===== config.mk =====
export PLATFORM = asap7
export DESIGN_NAME = if_fetch_ctrl
export DESIGN_NICKNAME = d
export VERILOG_FILES = /design/src/rtl/if_pkg.sv /design/src/rtl/if_fetch_skid.sv /design/src/rtl/if_fetch_ctrl.sv
export SDC_FILE = /design/constraint.sdc
export NUM_CORES = 1
export LEC_CHECK = 0
export ABC_AREA = 1
export BUFFER_PORTS_ARGS = -buffer_cell BUFx2_ASAP7_75t_R
export CAP_MARGIN = 10
export CELL_PAD_IN_SITES_DETAIL_PLACEMENT = 1
export CELL_PAD_IN_SITES_GLOBAL_PLACEMENT = 1
export CORE_ASPECT_RATIO = 0.6
export CORE_MARGIN = 1
export CORE_UTILIZATION = 50
export CORNER = BC
export DETAILED_ROUTE_END_ITERATION = 6
export PLACE_DENSITY_LB_ADDON = 0.1
export SETUP_SLACK_MARGIN = 10.0
export SYNTH_ARGS = -nofsm -noshare
export SYNTH_HDL_FRONTEND = slang
export SYNTH_SLANG_ARGS = --single-unit

===== constraint.sdc =====
# times in ps, capacitances in fF
create_clock -name i_clk -period 460 [get_ports i_clk]
set_input_delay 46 -clock i_clk [delete_from_list [all_inputs] [get_ports i_clk]]
set_output_delay 46 -clock i_clk [all_outputs]
set_load 1 [all_outputs]

===== src/rtl/if_pkg.sv =====
// Shared types and constants for the IF-stage fetch controller.
//   fetch_state_e        : fetch controller states
//   PC_INC               : PC increment per fetched instruction (bytes)
//   DEFAULT_RESET_VECTOR : PC loaded on reset unless overridden
//   IF_ADDR_W/IF_DATA_W  : default address / instruction widths
package if_pkg;

    localparam int unsigned IF_ADDR_W = 32;
    localparam int unsigned IF_DATA_W = 32;
    localparam int unsigned PC_INC    = 4;

    localparam logic [IF_ADDR_W-1:0] DEFAULT_RESET_VECTOR = 32'hBFC0_0000;

    // S_FETCH: requesting/accepting; S_FULL: output and skid both occupied;
    // S_FLUSH: waiting out a fetch that a redirect made stale.
    typedef enum logic [1:0] {
        S_FETCH = 2'd0,
        S_FULL  = 2'd1,
        S_FLUSH = 2'd2
    } fetch_state_e;

endpackage : if_pkg


===== src/rtl/if_fetch_skid.sv =====
// One-entry skid buffer holding a fetched {instr, pc} pair while ID stalls.
// Ports:
//   clk_i, rst_ni      : clock, async active-low reset
//   load_i             : capture instr_i/pc_i, mark full
//   unload_i           : entry consumed, mark empty
//   clear_i            : drop the entry (redirect), wins over load/unload
//   instr_i, pc_i      : entry to capture
//   full_o             : entry valid
//   instr_o, pc_o      : held entry
module if_fetch_skid
    import if_pkg::*;
#(
    parameter int unsigned ADDR_W = IF_ADDR_W,
    parameter int unsigned DATA_W = IF_DATA_W
) (
    input  logic              clk_i,
    input  logic              rst_ni,
    input  logic              load_i,
    input  logic              unload_i,
    input  logic              clear_i,
    input  logic [DATA_W-1:0] instr_i,
    input  logic [ADDR_W-1:0] pc_i,
    output logic              full_o,
    output logic [DATA_W-1:0] instr_o,
    output logic [ADDR_W-1:0] pc_o
);

    logic              full_q,  full_d;
    logic [DATA_W-1:0] instr_q, instr_d;
    logic [ADDR_W-1:0] pc_q,    pc_d;

    // Next-entry selection: clear > load > unload.
    always_comb begin
        full_d  = full_q;
        instr_d = instr_q;
        pc_d    = pc_q;
        if (clear_i) begin
            full_d = 1'b0;
        end else if (load_i) begin
            full_d  = 1'b1;
            instr_d = instr_i;
            pc_d    = pc_i;
        end else if (unload_i) begin
            full_d = 1'b0;
        end
    end

    // Entry storage.
    always_ff @(posedge clk_i or negedge rst_ni) begin
        if (!rst_ni) begin
            full_q  <= 1'b0;
            instr_q <= '0;
            pc_q    <= '0;
        end else begin
            full_q  <= full_d;
            instr_q <= instr_d;
            pc_q    <= pc_d;
        end
    end

    assign full_o  = full_q;
    assign instr_o = instr_q;
    assign pc_o    = pc_q;

endmodule : if_fetch_skid


===== src/rtl/if_fetch_ctrl.sv =====
// Instruction-fetch controller for the IF stage: owns the PC, drives the
// instruction-memory request handshake, and presents fetched instructions
// (with PC and PC+4) to ID, absorbing one cycle of ID back-pressure in a skid
// buffer and discarding in-flight fetches on branch/jump redirects.
// Ports:
//   i_clk, i_rst_n        : clock, async active-low reset
//   o_imem_req/o_imem_addr: fetch request and word-aligned address
//   i_imem_ack/i_imem_rdata: request accepted, instruction returned same cycle
//   i_id_stall            : ID holds the output register
//   i_redirect/_addr      : one-cycle taken branch/jump and its target
//   o_valid/o_instr/o_pc/o_pcadd4 : instruction presented to ID
//   o_addr_exc            : only with IF_ADDR_EXC_EN; misaligned redirect seen
// Build option: define IF_ADDR_EXC_EN to flag misaligned redirect targets and
// halt fetching until the next redirect; otherwise targets are silently aligned.
module if_fetch_ctrl
    import if_pkg::*;
#(
    parameter int unsigned       ADDR_W       = IF_ADDR_W,
    parameter int unsigned       DATA_W       = IF_DATA_W,
    parameter logic [ADDR_W-1:0] RESET_VECTOR = ADDR_W'(DEFAULT_RESET_VECTOR)
) (
    input  logic              i_clk,
    input  logic              i_rst_n,
    output logic              o_imem_req,
    output logic [ADDR_W-1:0] o_imem_addr,
    input  logic              i_imem_ack,
    input  logic [DATA_W-1:0] i_imem_rdata,
    input  logic              i_id_stall,
    input  logic              i_redirect,
    input  logic [ADDR_W-1:0] i_redirect_addr,
    output logic              o_valid,
    output logic [DATA_W-1:0] o_instr,
    output logic [ADDR_W-1:0] o_pc,
`ifdef IF_ADDR_EXC_EN
    output logic [ADDR_W-1:0] o_pcadd4,
    output logic              o_addr_exc
`else
    output logic [ADDR_W-1:0] o_pcadd4
`endif
);

    localparam logic [ADDR_W-1:0] ALIGN_MASK = ~ADDR_W'(3);
    localparam logic [ADDR_W-1:0] PC_STEP    = ADDR_W'(PC_INC);

    fetch_state_e      state_q, state_d;
    logic [ADDR_W-1:0] pc_q,    pc_d;
    logic [ADDR_W-1:0] addr_q,  addr_d;
    logic              req_q,   req_d;
    logic              valid_q, valid_d;
    logic [DATA_W-1:0] instr_q, instr_d;
    logic [ADDR_W-1:0] opc_q,   opc_d;
    logic [ADDR_W-1:0] opc4_q,  opc4_d;
`ifdef IF_ADDR_EXC_EN
    logic              exc_q,   exc_d;
`endif

    logic              ack_c;
    logic              consume_c;
    logic              skid_load, skid_unload, skid_clear;
    logic              skid_full;
    logic [DATA_W-1:0] skid_instr;
    logic [ADDR_W-1:0] skid_pc;

    // An ack only counts against a request actually on the bus.
    assign ack_c     = req_q && i_imem_ack;
    assign consume_c = valid_q && !i_id_stall;

    if_fetch_skid #(
        .ADDR_W (ADDR_W),
        .DATA_W (DATA_W)
    ) u_skid (
        .clk_i    (i_clk),
        .rst_ni   (i_rst_n),
        .load_i   (skid_load),
        .unload_i (skid_unload),
        .clear_i  (skid_clear),
        .instr_i  (i_imem_rdata),
        .pc_i     (pc_q),
        .full_o   (skid_full),
        .instr_o  (skid_instr),
        .pc_o     (skid_pc)
    );

    // Next-state, PC and output-register update.
    always_comb begin
        state_d     = state_q;
        pc_d        = pc_q;
        valid_d     = valid_q;
        instr_d     = instr_q;
        opc_d       = opc_q;
        opc4_d      = opc4_q;
        skid_load   = 1'b0;
        skid_unload = 1'b0;
        skid_clear  = 1'b0;
`ifdef IF_ADDR_EXC_EN
        exc_d       = exc_q;
`endif

        if (i_redirect) begin
            // Redirect beats stall and ack; a same-cycle ack is dropped.
            pc_d       = i_redirect_addr & ALIGN_MASK;
            valid_d    = 1'b0;
            skid_clear = 1'b1;
            state_d    = (req_q && !i_imem_ack) ? S_FLUSH : S_FETCH;
`ifdef IF_ADDR_EXC_EN
            exc_d = (i_redirect_addr[1:0] != 2'b00);
            if (exc_d) begin
                state_d = S_FETCH;
            end
`endif
        end else begin
            case (state_q)
                S_FETCH: begin
                    if (ack_c) begin
                        pc_d = pc_q + PC_STEP;
                        if (!valid_q || !i_id_stall) begin
                            valid_d = 1'b1;
                            instr_d = i_imem_rdata;
                            opc_d   = pc_q;
                            opc4_d  = pc_q + PC_STEP;
                        end else begin
                            skid_load = 1'b1;
                            state_d   = S_FULL;
                        end
                    end else if (consume_c) begin
                        valid_d = 1'b0;
                    end
                end
                S_FULL: begin
                    if (consume_c) begin
                        instr_d     = skid_instr;
                        opc_d       = skid_pc;
                        opc4_d      = skid_pc + PC_STEP;
                        skid_unload = 1'b1;
                        state_d     = S_FETCH;
                    end
                end
                S_FLUSH: begin
                    // Stale data is discarded; pc already holds the target.
                    if (ack_c) begin
                        state_d = S_FETCH;
                    end
                    if (consume_c) begin
                        valid_d = 1'b0;
                    end
                end
                default: begin
                    state_d = S_FETCH;
                end
            endcase
        end

        // A flushing request keeps its stale address until acked.
        addr_d = (state_d == S_FLUSH) ? addr_q : pc_d;
`ifdef IF_ADDR_EXC_EN
        req_d  = (state_d != S_FULL) && !exc_d;
`else
        req_d  = (state_d != S_FULL);
`endif
    end

    // State and output registers; req stays low through reset.
    always_ff @(posedge i_clk or negedge i_rst_n) begin
        if (!i_rst_n) begin
            state_q <= S_FETCH;
            pc_q    <= RESET_VECTOR;
            addr_q  <= RESET_VECTOR;
            req_q   <= 1'b0;
            valid_q <= 1'b0;
            instr_q <= '0;
            opc_q   <= '0;
            opc4_q  <= PC_STEP;
        end else begin
            state_q <= state_d;
            pc_q    <= pc_d;
            addr_q  <= addr_d;
            req_q   <= req_d;
            valid_q <= valid_d;
            instr_q <= instr_d;
            opc_q   <= opc_d;
            opc4_q  <= opc4_d;
        end
    end

`ifdef IF_ADDR_EXC_EN
    // Misaligned-redirect flag, cleared only by the next redirect.
    always_ff @(posedge i_clk or negedge i_rst_n) begin
        if (!i_rst_n) begin
            exc_q <= 1'b0;
        end else begin
            exc_q <= exc_d;
        end
    end

    assign o_addr_exc = exc_q;
`endif

    assign o_imem_req  = req_q;
    assign o_imem_addr = addr_q;
    assign o_valid     = valid_q;
    assign o_instr     = instr_q;
    assign o_pc        = opc_q;
    assign o_pcadd4    = opc4_q;

endmodule : if_fetch_ctrl


Word level (Yosys, flattened, before mapping)
Index checks and enable logic that the tools add are counted.
{"block": "totals", "output_inout_bits": 130, "ff_bits": 228, "elab_cells": 67, "inputBits": 69}
{"block": "op_classes", "bitwise": 2, "reduce_logical": 13, "mux": 32, "add_sub_neg": 2, "n_eq_ne": 8}
{"operator": "$mux W32", "count": 12}
{"operator": "$pmux W32 S2", "count": 3}
{"operator": "$add A32 B3 Y32 const B", "count": 2}
{"operator": "$mux W2", "count": 6}
{"operator": "$mux W1", "count": 9}
{"operator": "$ne A2 B2 Y1 const B", "count": 3}
{"operator": "$pmux W2 S3", "count": 1}
{"operator": "$reduce_and A5 Y1", "count": 1}
{"operator": "$eq A2 B2 Y1 const B", "count": 2}
{"operator": "$ne A4 B4 Y1 const B", "count": 1}
{"operator": "$reduce_and A2 Y1", "count": 2}
{"operator": "$logic_and A1 B1 Y1", "count": 3}
{"operator": "$logic_not A1 Y1", "count": 3}
{"operator": "$reduce_bool A3 Y1", "count": 1}
{"operator": "$eq A2 B1 Y1 const B", "count": 1}
{"operator": "$logic_not A2 Y1", "count": 1}
{"operator": "$ne A2 B1 Y1 const B", "count": 1}
{"operator": "$not A1 Y1", "count": 2}
{"operator": "$pmux W1 S2", "count": 1}
{"operator": "$reduce_bool A2 Y1", "count": 1}
{"operator": "$logic_or A1 B1 Y1", "count": 1}

Logic depth before layout (Yosys ltp)
Gate-level depths: netlist of the first run.
{"block": "depth", "word_depth": 7, "mapped_depth": 10, "ltp_nobuf": 9}

Modules after synthesis
Synthesis of the first run repeated with hierarchy kept, for this count alone.
{"block": "hier_totals", "hier_cells": 1672, "hier_area_um2": 223.336}
{"mod": "if_fetch_ctrl", "instances": 1, "cells_each": 1317, "seq_area_each_um2": 61.411, "area_each_um2": 160.351}
{"mod": "if_fetch_skid", "instances": 1, "cells_each": 355, "seq_area_each_um2": 24.640, "area_each_um2": 62.986}

Worst setup path after synthesis of the first run
Ideal clock, no wire load.
{"block": "synth_path", "path_kind": "flip-flop to flip-flop", "startpoint": "register u_skid.pc_q[2], in the netlist u_skid.pc_o[2]", "endpoint": "register opc4_q[30], in the netlist o_pcadd4[30]", "n_path_buf": 0, "slack_ps": 251.7, "path_stages_with_launch": 9, "required_time_ps": 444.9, "arrival_time_ps": 193.3, "setup_ps": 15.1, "synth_period_minus_slack_ps": 208.3, "path_cell_list": "DFFASRHQNx1 NOR2x1 AND3x1 AND2x2 INVx1 NOR2x1 AND3x1 NOR2x1 AOI21x1"}
{"block": "synth_between", "elab_chain_cells": 3}
{"item": "start: declaration", "line": "if_fetch_skid.sv:30", "source": "logic [ADDR_W-1:0] pc_q, pc_d;"}
{"item": "start signal: assignment", "line": "if_fetch_skid.sv:57", "source": "pc_q <= pc_d;"}
{"item": "$add A32 B3 Y32", "line": "if_fetch_ctrl.sv:133", "source": "opc4_d = skid_pc + PC_STEP;"}
{"item": "$mux W32", "line": "if_fetch_ctrl.sv:130", "source": "if (consume_c) begin"}
{"item": "$pmux W32 S2", "line": "if_fetch_ctrl.sv:112", "source": "case (state_q)"}
{"item": "end signal: assignment", "line": "if_fetch_ctrl.sv:181", "source": "opc4_q <= opc4_d;"}
{"item": "end: declaration", "line": "if_fetch_ctrl.sv:52", "source": "logic [ADDR_W-1:0] opc4_q, opc4_d;"}
No other way between the ends. The select of a mux whose other input is x is not followed.
A chain may end at the register's enable or synchronous reset.

Worst setup path after layout of the first run
{"block": "layout_path", "startpoint": "register state_q[0]", "endpoint": "register opc4_q[29], in the netlist o_pcadd4[29]"}
{"block": "layout_between", "elab_chain_cells": 3, "word_cells_on_any_way": 8, "classes_between": "eq/ne: 4; mux: 1; reduce/logical: 3"}
{"item": "start: declaration", "line": "if_fetch_ctrl.sv:45", "source": "fetch_state_e state_q, state_d;"}
{"item": "start signal: assignment", "line": "if_fetch_ctrl.sv:174", "source": "state_q <= state_d;"}
{"item": "$eq A2 B1 Y1 or $logic_not A2 Y1 (tied branches)", "line": "if_fetch_ctrl.sv:112"}
{"item": "$ne A2 B2 Y1 (no line) or $reduce_bool A2 Y1 (tied branches)"}
{"item": "$reduce_and A5 Y1 (no line)"}
Parallel ways exist; a longest one is shown, timed or not.

==> results of run 1 <==
-- final cells by class --
class	instances	area, um2	share of cell area, %
Multi-Input combinational cell	925	90.75	40.07
Sequential cell	226	85.67	37.83
Timing Repair Buffer	260	19.64	8.672
Inverter	247	10.86	4.797
Tie cell	226	9.885	4.365
Clock buffer	19	4.972	2.195
Tap cell	141	4.112	1.816
Clock inverter	3	0.5686	0.2511
-- metrics by stage --
| stage | hold slack (ps) | power, W | util, % | setup slack (ps) | instance area (um2) |
|---|---|---|---|---|---|
| after CTS | 1.721 | 0.002497 | 58.97 | 155.0 | 226.3 |
| after detailed placement | 39.21 | 0.001910 | 56.73 | 133.0 | 217.7 |
| after global placement | 38.27 | 0.001895 | 56.73 | 136.7 | 217.7 |
| after floorplan | 20.21 | 0.001682 | - | 251.7 | 204.3 |
| after global routing | 0.8531 | 0.002568 | 59.01 | 135.8 | 226.5 |
| final | -5.715 | 0.002490 | 59.01 | 144.0 | 226.5 |
-- worst paths after layout --
| kind | from | endpoint | slack (ps) | cells after the start |
|---|---|---|---|---|
| setup reg to reg | state_q[0] | o_pcadd4[29] | 144 | 8 |
| max in group asynchronous | i_rst_n | o_pcadd4[11] | 275 | 3 |
| min in group i_clk | i_redirect_addr[14] | pc_q[14] | 3 | 4 |
| hold reg to reg | o_pcadd4[2] | o_pcadd4[2] | 39 | 1 |
| setup / recovery | state_q[0] | o_pcadd4[29] | 144 | 8 |
| hold / removal | i_rst_n | o_imem_addr[0] | -6 | 2 |
-- worst max-delay path: cells and delay by family (launching register included) --
| kind | cells | cell delay (ps) |
|---|---|---|
| simple gates | 3 | 53 |
| flops | 1 | 49 |
| buf+inv | 2 | 52 |
| compound gates | 3 | 94 |
-- kinds of logic after synthesis --
logic type | count (synthesis)
simple gates | 502
flops | 226
other cells | 1
compound gates | 410
buf+inv | 340
xor+xnor | 13
-- where the power goes --
group          switching [W]  leakage, nW  internal, W
sequential          0.000175         26.2     0.000925
clock               0.000274         5.25     0.000311
combinational       0.000416         71.9     0.000389
-- layer usage --
metal	track usage, %	wire (um)
M7	0	0
M6	0	3
M5	2.097	158
M4	2.599	389
M3	24.49	2306
M2	26.89	1698
-- placed cells by master (no fill, tap or decap), types with 14 or more instances in the layout --
master       instances
OR4x1               14
NOR2x1             240
OAI21x1             38
NAND2x1            123
AOI21x1             74
AND2x2              67
BUFx2              240
INVx1              244
AO21x1             190
AND3x1              26
DFFASRHQNx1        226
OA21x2              68
AOI211x1            18
TIEHIx1            226
BUFx3               14
-- state kept, by name (all words and copies together) (netlist names) --
register	flops
o_imem_req	1
pc_q	32
o_imem_addr	32
o_pc	32
u_skid.pc_o	32
u_skid.instr_o	32
o_pcadd4	30
o_valid	1
o_instr	32
state_q	2
-- cells in the mapped netlist (2+ instances only) --
library cell	instances	area [um2]
AND3x1	27	2.362
INVx2	2	0.1166
AND2x2	67	5.861
AOI211x1	18	3.149
NAND2x1	123	10.76
NOR2x1	240	21.00
OAI21x1	38	4.432
NAND3x1	11	1.764
OR4x1	14	1.429
AOI21x1	74	8.631
OAI22x1	9	1.312
AND4x1	4	0.4082
AO22x1	4	0.5249
XOR2x2	13	2.085
OR2x2	5	0.4374
OA21x2	68	6.940
AOI22x1	7	1.021
BUFx2	71	5.176
NOR2x2	5	0.7290
NOR3x1	2	0.3208
INVx1	244	10.67
NAND2x2	4	0.5832
DFFASRHQNx1	226	85.67
BUFx3	22	1.925
AO21x1	190	16.62
==> results.json, run 1 <==
{
  "crit_fanout": 51,
  "maxSlewViolCount": 0,
  "path_clk_slew_ps": 17,
  "firstDrtPassIters": 4,
  "ir_worst_vdd_uv": 3858,
  "hold_viol": 3,
  "syn_inst": 1492,
  "rsz0062_at_grt": "no",
  "io_buffers": 196,
  "wl_per_cell_um": 2.226,
  "final_cell_count_no_fill": 2047,
  "num-fill-cells": 2928,
  "synth-seq-cells": 226,
  "period_share_pct": 68.70,
  "ios": 199,
  "synthFlopType": "DFFASRHQNx1",
  "async_flop_share_pct": 100.0,
  "max_slew_margin_pct": 2.121,
  "core_area_um2": 383.7,
  "vias_per_cell": 6.864,
  "synthDistinctLibCells": 29,
  "gp_congestion": 0.6072,
  "postRouteAntennaNets": 0,
  "fp.dieArea_um2": 474.3,
  "holdWs_ps": -5.715,
  "yosys.area_share.xor_xnor_pct": 1.072,
  "tightest_slew_ps": 313.2,
  "power_density_mw_per_mm2": 11000,
  "synth-simple-area-share_pct": 23.48,
  "insertion_delay_ps": 67,
  "h-tree-depth": 1,
  "period_needed_ps": 316.0,
  "vias": 14050,
  "synth_compound_area_share_pct": 22.12,
  "cpPeakStageDelay_ps": 55,
  "path_class": "flip-flop to flip-flop",
  "grt_pass1_vias": 13566,
  "synth_comb_area_leader": "simple AND/OR/NAND/NOR gates",
  "drive_gt1_share_pct": 23.61,
  "fp.dieW_um": 27.46,
  "dp_hpwl_mm": 3.388,
  "run_status": "finished with violations",
  "areaGrowthSynthToFinish_pct": 16.48,
  "hold_class": "input pin to async pin",
  "yosys.area_share.adder_pct": 0,
  "required_ps": 506,
  "cp_cell_sequence": "INVx2 -> NAND2x2 -> AO21x1 -> NAND3x1 -> NOR2x2 -> BUFx3 -> OA31x2 -> AOI21x1",
  "ys_warn_count": 1,
  "ctsHoldBuffers": 42,
  "initial_core_util_pct": 50.66,
  "grt_first_pass_wirelength_mm": 7.086,
  "arrival_ps": 362,
  "setup.worst_path.start_class": "flip-flop",
  "max_cap_violations": 0,
  "drtIter0Drc": 235,
  "cp-end-kind": "flip-flop",
  "clock-root-buffer": "BUFx8",
  "die_height_um": 17.27,
  "clkSinkCount": 226,
  "synth.cell_area_um2": 194.4,
  "violations": "hold timing",
  "synth_area_per_cell_um2": 0.1303,
  "diodes": 0,
  "finalSetupViolCount": 0,
  "cts_setup_buffers": 0,
  "fin_tns_setup_ps": 0,
  "drt_wl_total_mm": 4.557,
  "fp-row-count": 56,
  "leakage_nw": 103.4,
  "cts_tree": "built",
  "clock.fmax_ghz": 3.164,
  "clk_path_buf_depth": 3,
  "grt_usage_pct": 11.51,
  "nets": 1968,
  "ctsResizeCount": 0,
  "grt_remaining_overflow": 0,
  "grt_max_degree": 96,
  "synth-seq-area-share_pct": 44.07,
  "fin_skew_ps": 8.015,
  "dp.cells": 1981,
  "slowest_stage": "OA31x2",
  "remaining_drc_errors": 0,
  "numCtsBuffers": 13
}
(Power assumes the default switching activity.)
==> run 2, diff against run 1 <==
CORE_UTILIZATION = 42   (was 50)
clock period = 285 ps   (was 460 ps; I/O delays follow)
==> run 2 against run 1 <==
The run now ends clean. Setup slack worse by 130 ps. Hold slack better by 8.4 ps. Sequential cell count unchanged. Highest routed layer is now M5.
==> results.json, run 2 (synthesis results as in run 1) <==
{
  "pwr-share-seq_pct": 43.0,
  "fp.dieArea_um2": 555.8,
  "run_status": "complete, no violations",
  "path_clk_slew_ps": 15,
  "max_cap_violations": 0,
  "worstRegToRegCells": 7,
  "grt_pass1_vias": 14109,
  "rr_endpoint": "state_q[0]",
  "grt_usage_pct": 10.78,
  "rsz0062_at_grt": "no",
  "rr_startpoint": "o_imem_req",
  "cts_setup_buffers": 0,
  "required_ps": 337,
  "cp-end-kind": "flip-flop",
  "multi_input_area_um2": 90.75,
  "initial_core_util_pct": 42.61,
  "hold_viol": 0,
  "final_common_cell": "BUFx2",
  "leakage_nw": 110.9,
  "grt-busiest-layer": "M2",
  "period_share_pct": 95.00,
  "grt_remaining_overflow": 0,
  "arrival_ps": 323,
  "dpl_worst_slack_ps": 30.64,
  "tightest_slew_ps": 174.4,
  "final_cell_mix": "340 x BUFx2, 244 x INVx1, 240 x NOR2x1",
  "crit_fanout": 38,
  "drive_gt1_share_pct": 28.31,
  "period_needed_ps": 270.7,
  "ctsHoldBuffers": 141,
  "postRouteAntennaNets": 0,
  "use_m4_pct": 2.073,
  "clock.fmax_ghz": 3.694,
  "final_cell_area_um2": 237.1,
  "diodes": 0,
  "hold_class": "input pin to flip-flop",
  "slowest_stage": "DFFASRHQNx1",
  "nets": 2092,
  "cpPeakStageDelay_ps": 49,
  "remaining_drc_errors": 0,
  "comb_power_share_pct": 33.0,
  "reg2reg_slack_ps": 14,
  "vias": 14734,
  "numCtsBuffers": 14,
  "ios": 199,
  "layout.area.seq_um2": 85.67,
  "io_buffers": 196,
  "core_area_um2": 456.3,
  "placed_cell_area_um2": 220.5,
  "insertion_delay_ps": 65,
  "num-fill-cells": 3312,
  "firstDrtPassIters": 3,
  "fin_ws_ps": 14.26,
  "maxSlewViolCount": 0,
  "vias_per_cell": 6.746,
  "setup.worst_path.start_class": "flip-flop",
  "wl_per_cell_um": 2.271,
  "clkSinkCount": 226,
  "cp-startpoint": "o_imem_req",
  "power_density_mw_per_mm2": 17440,
  "path_class": "flip-flop to flip-flop",
  "h-tree-depth": 1,
  "pwr-share-clk_pct": 24.0,
  "fin_tns_setup_ps": 0,
  "cellInternalPower_w": 0.002701,
  "netSwitchingPower_w": 0.001435,
  "grt_max_degree": 70,
  "areaGrowthSynthToFinish_pct": 21.98,
  "cp_cell_sequence": "NOR2x1 -> AND3x2 -> AND2x2 -> INVx1 -> BUFx3 -> OA21x2 -> INVx1",
  "max_slew_margin_pct": 45.50,
  "grt_first_pass_wirelength_mm": 7.622,
  "cts_tree": "built",
  "gp_congestion": 0.5857,
  "finalSetupViolCount": 0,
  "fin_skew_ps": 5.770,
  "crit_top_cell": "INVx1",
  "worst-path-buf-inv": 3,
  "critPathTopFamily": "simple AND/OR/NAND/NOR gates",
  "grt_util_m2_pct": 26.38,
  "clock-root-buffer": "BUFx8",
  "drt_wl_total_mm": 4.960,
  "swShare_pct": 34.69,
  "ctsResizeCount": 0,
  "drtIter0Drc": 202,
  "fp.dieW_um": 29.78,
  "clk_path_buf_depth": 3,
  "use_m3_pct": 22.34,
  "path_depth": 7,
  "dp_hpwl_mm": 3.682,
  "fp-row-count": 61,
  "endpoint": "state_q[0]",
  "die_height_um": 18.67,
  "ir_worst_vdd_uv": 6709
}
==> run 2: cell count changes in the layout (fill, tap and decap cells not counted), sizes merged <==
cell,change
CKINVDC,+1
BUF,+124
==> run 2: how the worst min path moves through the flow <==
stage                           startpoint            endpoint  cells after the start
final                     i_imem_rdata[21]  u_skid.instr_o[21]                      4
after global routing      i_imem_rdata[21]  u_skid.instr_o[21]                      4
after detailed placement       o_pcadd4[2]         o_pcadd4[2]                      1
after floorplan                    i_rst_n     o_imem_addr[22]                      0
after CTS                  i_imem_rdata[6]   u_skid.instr_o[6]                      4
after global placement         o_pcadd4[2]         o_pcadd4[2]                      1
==> run 2: power by group through the flow <==
stage | logic, W | registers, W | clock network (W)
after floorplan | 0.00100 | 0.00171 | 0
after global placement | 0.00128 | 0.00180 | 0
after detailed placement | 0.00130 | 0.00180 | 0
after CTS | 0.00137 | 0.00178 | 0.00100
after global routing | 0.00144 | 0.00180 | 0.00104
final | 0.00136 | 0.00178 | 0.000992
==> run 2: routing by layer <==
metal / routed length (um) / vias to the layer above / part of all wire, %
M7: 0 / - / 0
M6: 0 / 0 / 0
M5: 160 / 0 / 3.2
M4: 345 / 189 / 7.0
M3: 2422 / 677 / 49
M2: 2033 / 8365 / 41
M1: - / 5503 / -
==> run 2: metrics by stage <==
step / utilization [%] / cells / hold slack [ps] / total power [W]
6_report: 51.98 / 2184 / 2.700 / 0.004136
5_1_grt: 51.98 / 2184 / 0.2022 / 0.004278
4_1_cts: 51.93 / 2181 / 0.4737 / 0.004153
3_5_place_dp: 48.32 / 2016 / 38.50 / 0.003097
3_3_place_gp: 48.32 / 2016 / 38.43 / 0.003082
2_1_floorplan: - / 1717 / 2.708 / 0.002715
==> run 2: cell type report <==
type	instances	area share [%]
Clock buffer	20	2.244
Sequential cell	226	36.13
Multi-Input combinational cell	925	38.27
Inverter	247	4.580
Tap cell	153	1.881
Timing Repair Buffer	383	12.38
Tie cell	226	4.168
Clock inverter	4	0.3566
==> run 2: tightest hold or removal path, cell delays in order <==
cell and delay [ps]:
BUFx2 11, BUFx2 14, BUFx2 13, AO21x1 14
==> run 3, diff against run 2 <==
CORE_UTILIZATION = 43   (was 42)
SYNTH_HIERARCHICAL = 1   (was default)
SYNTH_MINIMUM_KEEP_SIZE = 0   (was default)
==> run 3 against run 2 <==
Power is 4.7% lower. Sequential power is 15% lower. Non-clock buffer count is 14 lower. Global-route usage is 0.50 points higher. Combinational power is 5% higher. Sequential share of layout area is 3.3 points lower. Clock power is 0.5% higher. Synthesized area is 15% higher. Critical path type unchanged. Hold slack worse by 0.50 ps. First-iteration DRC count is 52% higher. Sequential cell count stayed put. Critical path depth is 2 higher.
==> results.json, run 3 <==
{
  "run_status": "complete, no violations",
  "worstHoldStart": "i_redirect_addr[19]",
  "grt_pass1_vias": 15067,
  "fin_ws_ps": 32.94,
  "synth.cell_area_um2": 222.6,
  "diodes": 0,
  "comb_power_share_pct": 36.4,
  "period_share_pct": 88.44,
  "m2_length_mm": 2.663,
  "fp-row-count": 64,
  "arrival_ps": 300,
  "rr_endpoint": "o_pc[22]",
  "grt_first_pass_wirelength_mm": 8.789,
  "routed-wl-m4_um": 584,
  "grt_usage_pct": 11.29,
  "finalSetupViolCount": 0,
  "gp_congestion": 0.6142,
  "max_slew_margin_pct": 51.45,
  "remaining_drc_errors": 0,
  "final_common_cell": "BUFx2",
  "maxSlewViolCount": 0,
  "fin_skew_ps": 7.290,
  "cellInternalPower_w": 0.002476,
  "drtIter0Drc": 307,
  "ir_worst_vdd_uv": 5091,
  "vias": 16354,
  "pwr-share-clk_pct": 25.3,
  "initial_core_util_pct": 43.94,
  "wl_m3_mm": 2.416,
  "leakage_nw": 127.6,
  "min_to": "o_imem_addr[19]",
  "period_needed_ps": 252.1,
  "hold_class": "input pin to flip-flop",
  "firstDrtPassIters": 4,
  "dp.cells": 2194,
  "required_ps": 333,
  "cts_tree": "built",
  "h-tree-depth": 1,
  "fp.dieArea_um2": 615.7,
  "insertion_delay_ps": 66,
  "grt_remaining_overflow": 0,
  "dp_hpwl_mm": 4.397,
  "setup.worst_path.start_class": "flip-flop",
  "areaGrowthSynthToFinish_pct": 17.08,
  "vias_per_cell": 6.959,
  "nets": 2250,
  "synth_area_per_cell_um2": 0.1335,
  "wl_per_cell_um": 2.482,
  "clock-root-buffer": "BUFx8",
  "final_cell_mix": "322 x BUFx2, 267 x INVx1, 226 x DFFASRHQNx1, 226 x TIEHIx1, 181 x NOR2x1",
  "ys_warn_count": 33,
  "cp-end-kind": "flip-flop",
  "rsz0062_at_grt": "no",
  "clkSinkCount": 226,
  "max_cap_violations": 0,
  "crit_fanout": 30,
  "fp.dieW_um": 31.37,
  "syn_inst": 1667,
  "netSwitchingPower_w": 0.001465,
  "drive_gt1_share_pct": 29.56,
  "postRouteAntennaNets": 0,
  "clock.fmax_ghz": 3.967,
  "tightest_slew_ps": 155.3,
  "die_height_um": 19.62,
  "dpl_worst_slack_ps": 40.18,
  "numCtsBuffers": 14,
  "path_class": "flip-flop to flip-flop",
  "worstRegToRegCells": 9,
  "io_buffers": 196,
  "power_w": 0.003941,
  "drt_wl_total_mm": 5.832,
  "swShare_pct": 37.17,
  "hold_viol": 0,
  "ios": 199,
  "rr_startpoint": "state_q[1]",
  "pwr-share-seq_pct": 38.3,
  "reg2reg_slack_ps": 33,
  "power_density_mw_per_mm2": 15120,
  "clk_path_buf_depth": 3,
  "holdPathStages": 5,
  "grt_max_degree": 63,
  "core_area_um2": 506.7,
  "fin_tns_setup_ps": 0,
  "final_cell_count_no_fill": 2350,
  "path_clk_slew_ps": 15
}
==> run 3: worst max-delay path by stage <==
stage                    from  cells after the start        endpoint
2_1_floorplan  u_skid/pc_o[4]                      9    o_pcadd4[11]
3_3_place_gp       o_imem_req                      9  u_skid/pc_o[1]
3_5_place_dp       o_imem_req                      9  u_skid/pc_o[1]
4_1_cts            o_imem_req                      9  u_skid/pc_o[7]
5_1_grt            state_q[1]                      8  u_skid/pc_o[1]
6_report           state_q[1]                      9        o_pc[22]
==> run 3: metal layers <==
metal	vias up	part of all wire (%)	GRT usage [%]
M7	-	0	0
M6	0	0	0
M5	0	2.9	1.763
M4	156	10	3.336
M3	890	41	19.19
M2	9340	46	31.38
M1	5968	-	-
==> run 3: worst max-delay path: stages (launching register included) <==
cell,delay [ps]
DFFASRHQNx1,51
BUFx3,19
BUFx3,13
OA211x2,27
NOR2x2,13
BUFx3,18
INVx2,15
BUFx6f,23
AOI211x1,19
AO21x1,15
==> run 3: cell type report <==
class	instances	area, um2
timing repair buffer	369	28.64
clock inverter	2	0.1750
fill	3646	246.0
multi-input combinational	1020	109.5
clock buffer	22	5.570
sequential	226	85.67
tie	226	9.885
inverter	324	16.55
tap	161	4.695
==> run 3: timing repair <==
action,4_1_cts,5_1_grt
hold buffers,125,1
setup buffers,0,6
gates resized for setup,0,4
endpoints found under the setup margin,0,23
endpoints found under the hold margin,151,1
==> run 3: power groups by stage <==
stage	Combinational, W	Clock [W]	Sequential (W)
2_1_floorplan	0.00105	0	0.00150
3_3_place_gp	0.00138	0	0.00153
3_5_place_dp	0.00139	0	0.00153
4_1_cts	0.00143	0.00100	0.00151
5_1_grt	0.00151	0.00104	0.00152
6_report	0.00143	0.000997	0.00151
==> run 3: through the flow <==
step / area [um2] / utilization, % / hold WS [ps]
2_1_floorplan: 232.4 / - / 2.708
3_3_place_gp: 245.0 / 48.36 / 37.94
3_5_place_dp: 245.0 / 48.36 / 38.98
4_1_cts: 259.9 / 51.29 / 0.07183
5_1_grt: 260.6 / 51.44 / 0.08620
6_report: 260.6 / 51.44 / 2.205
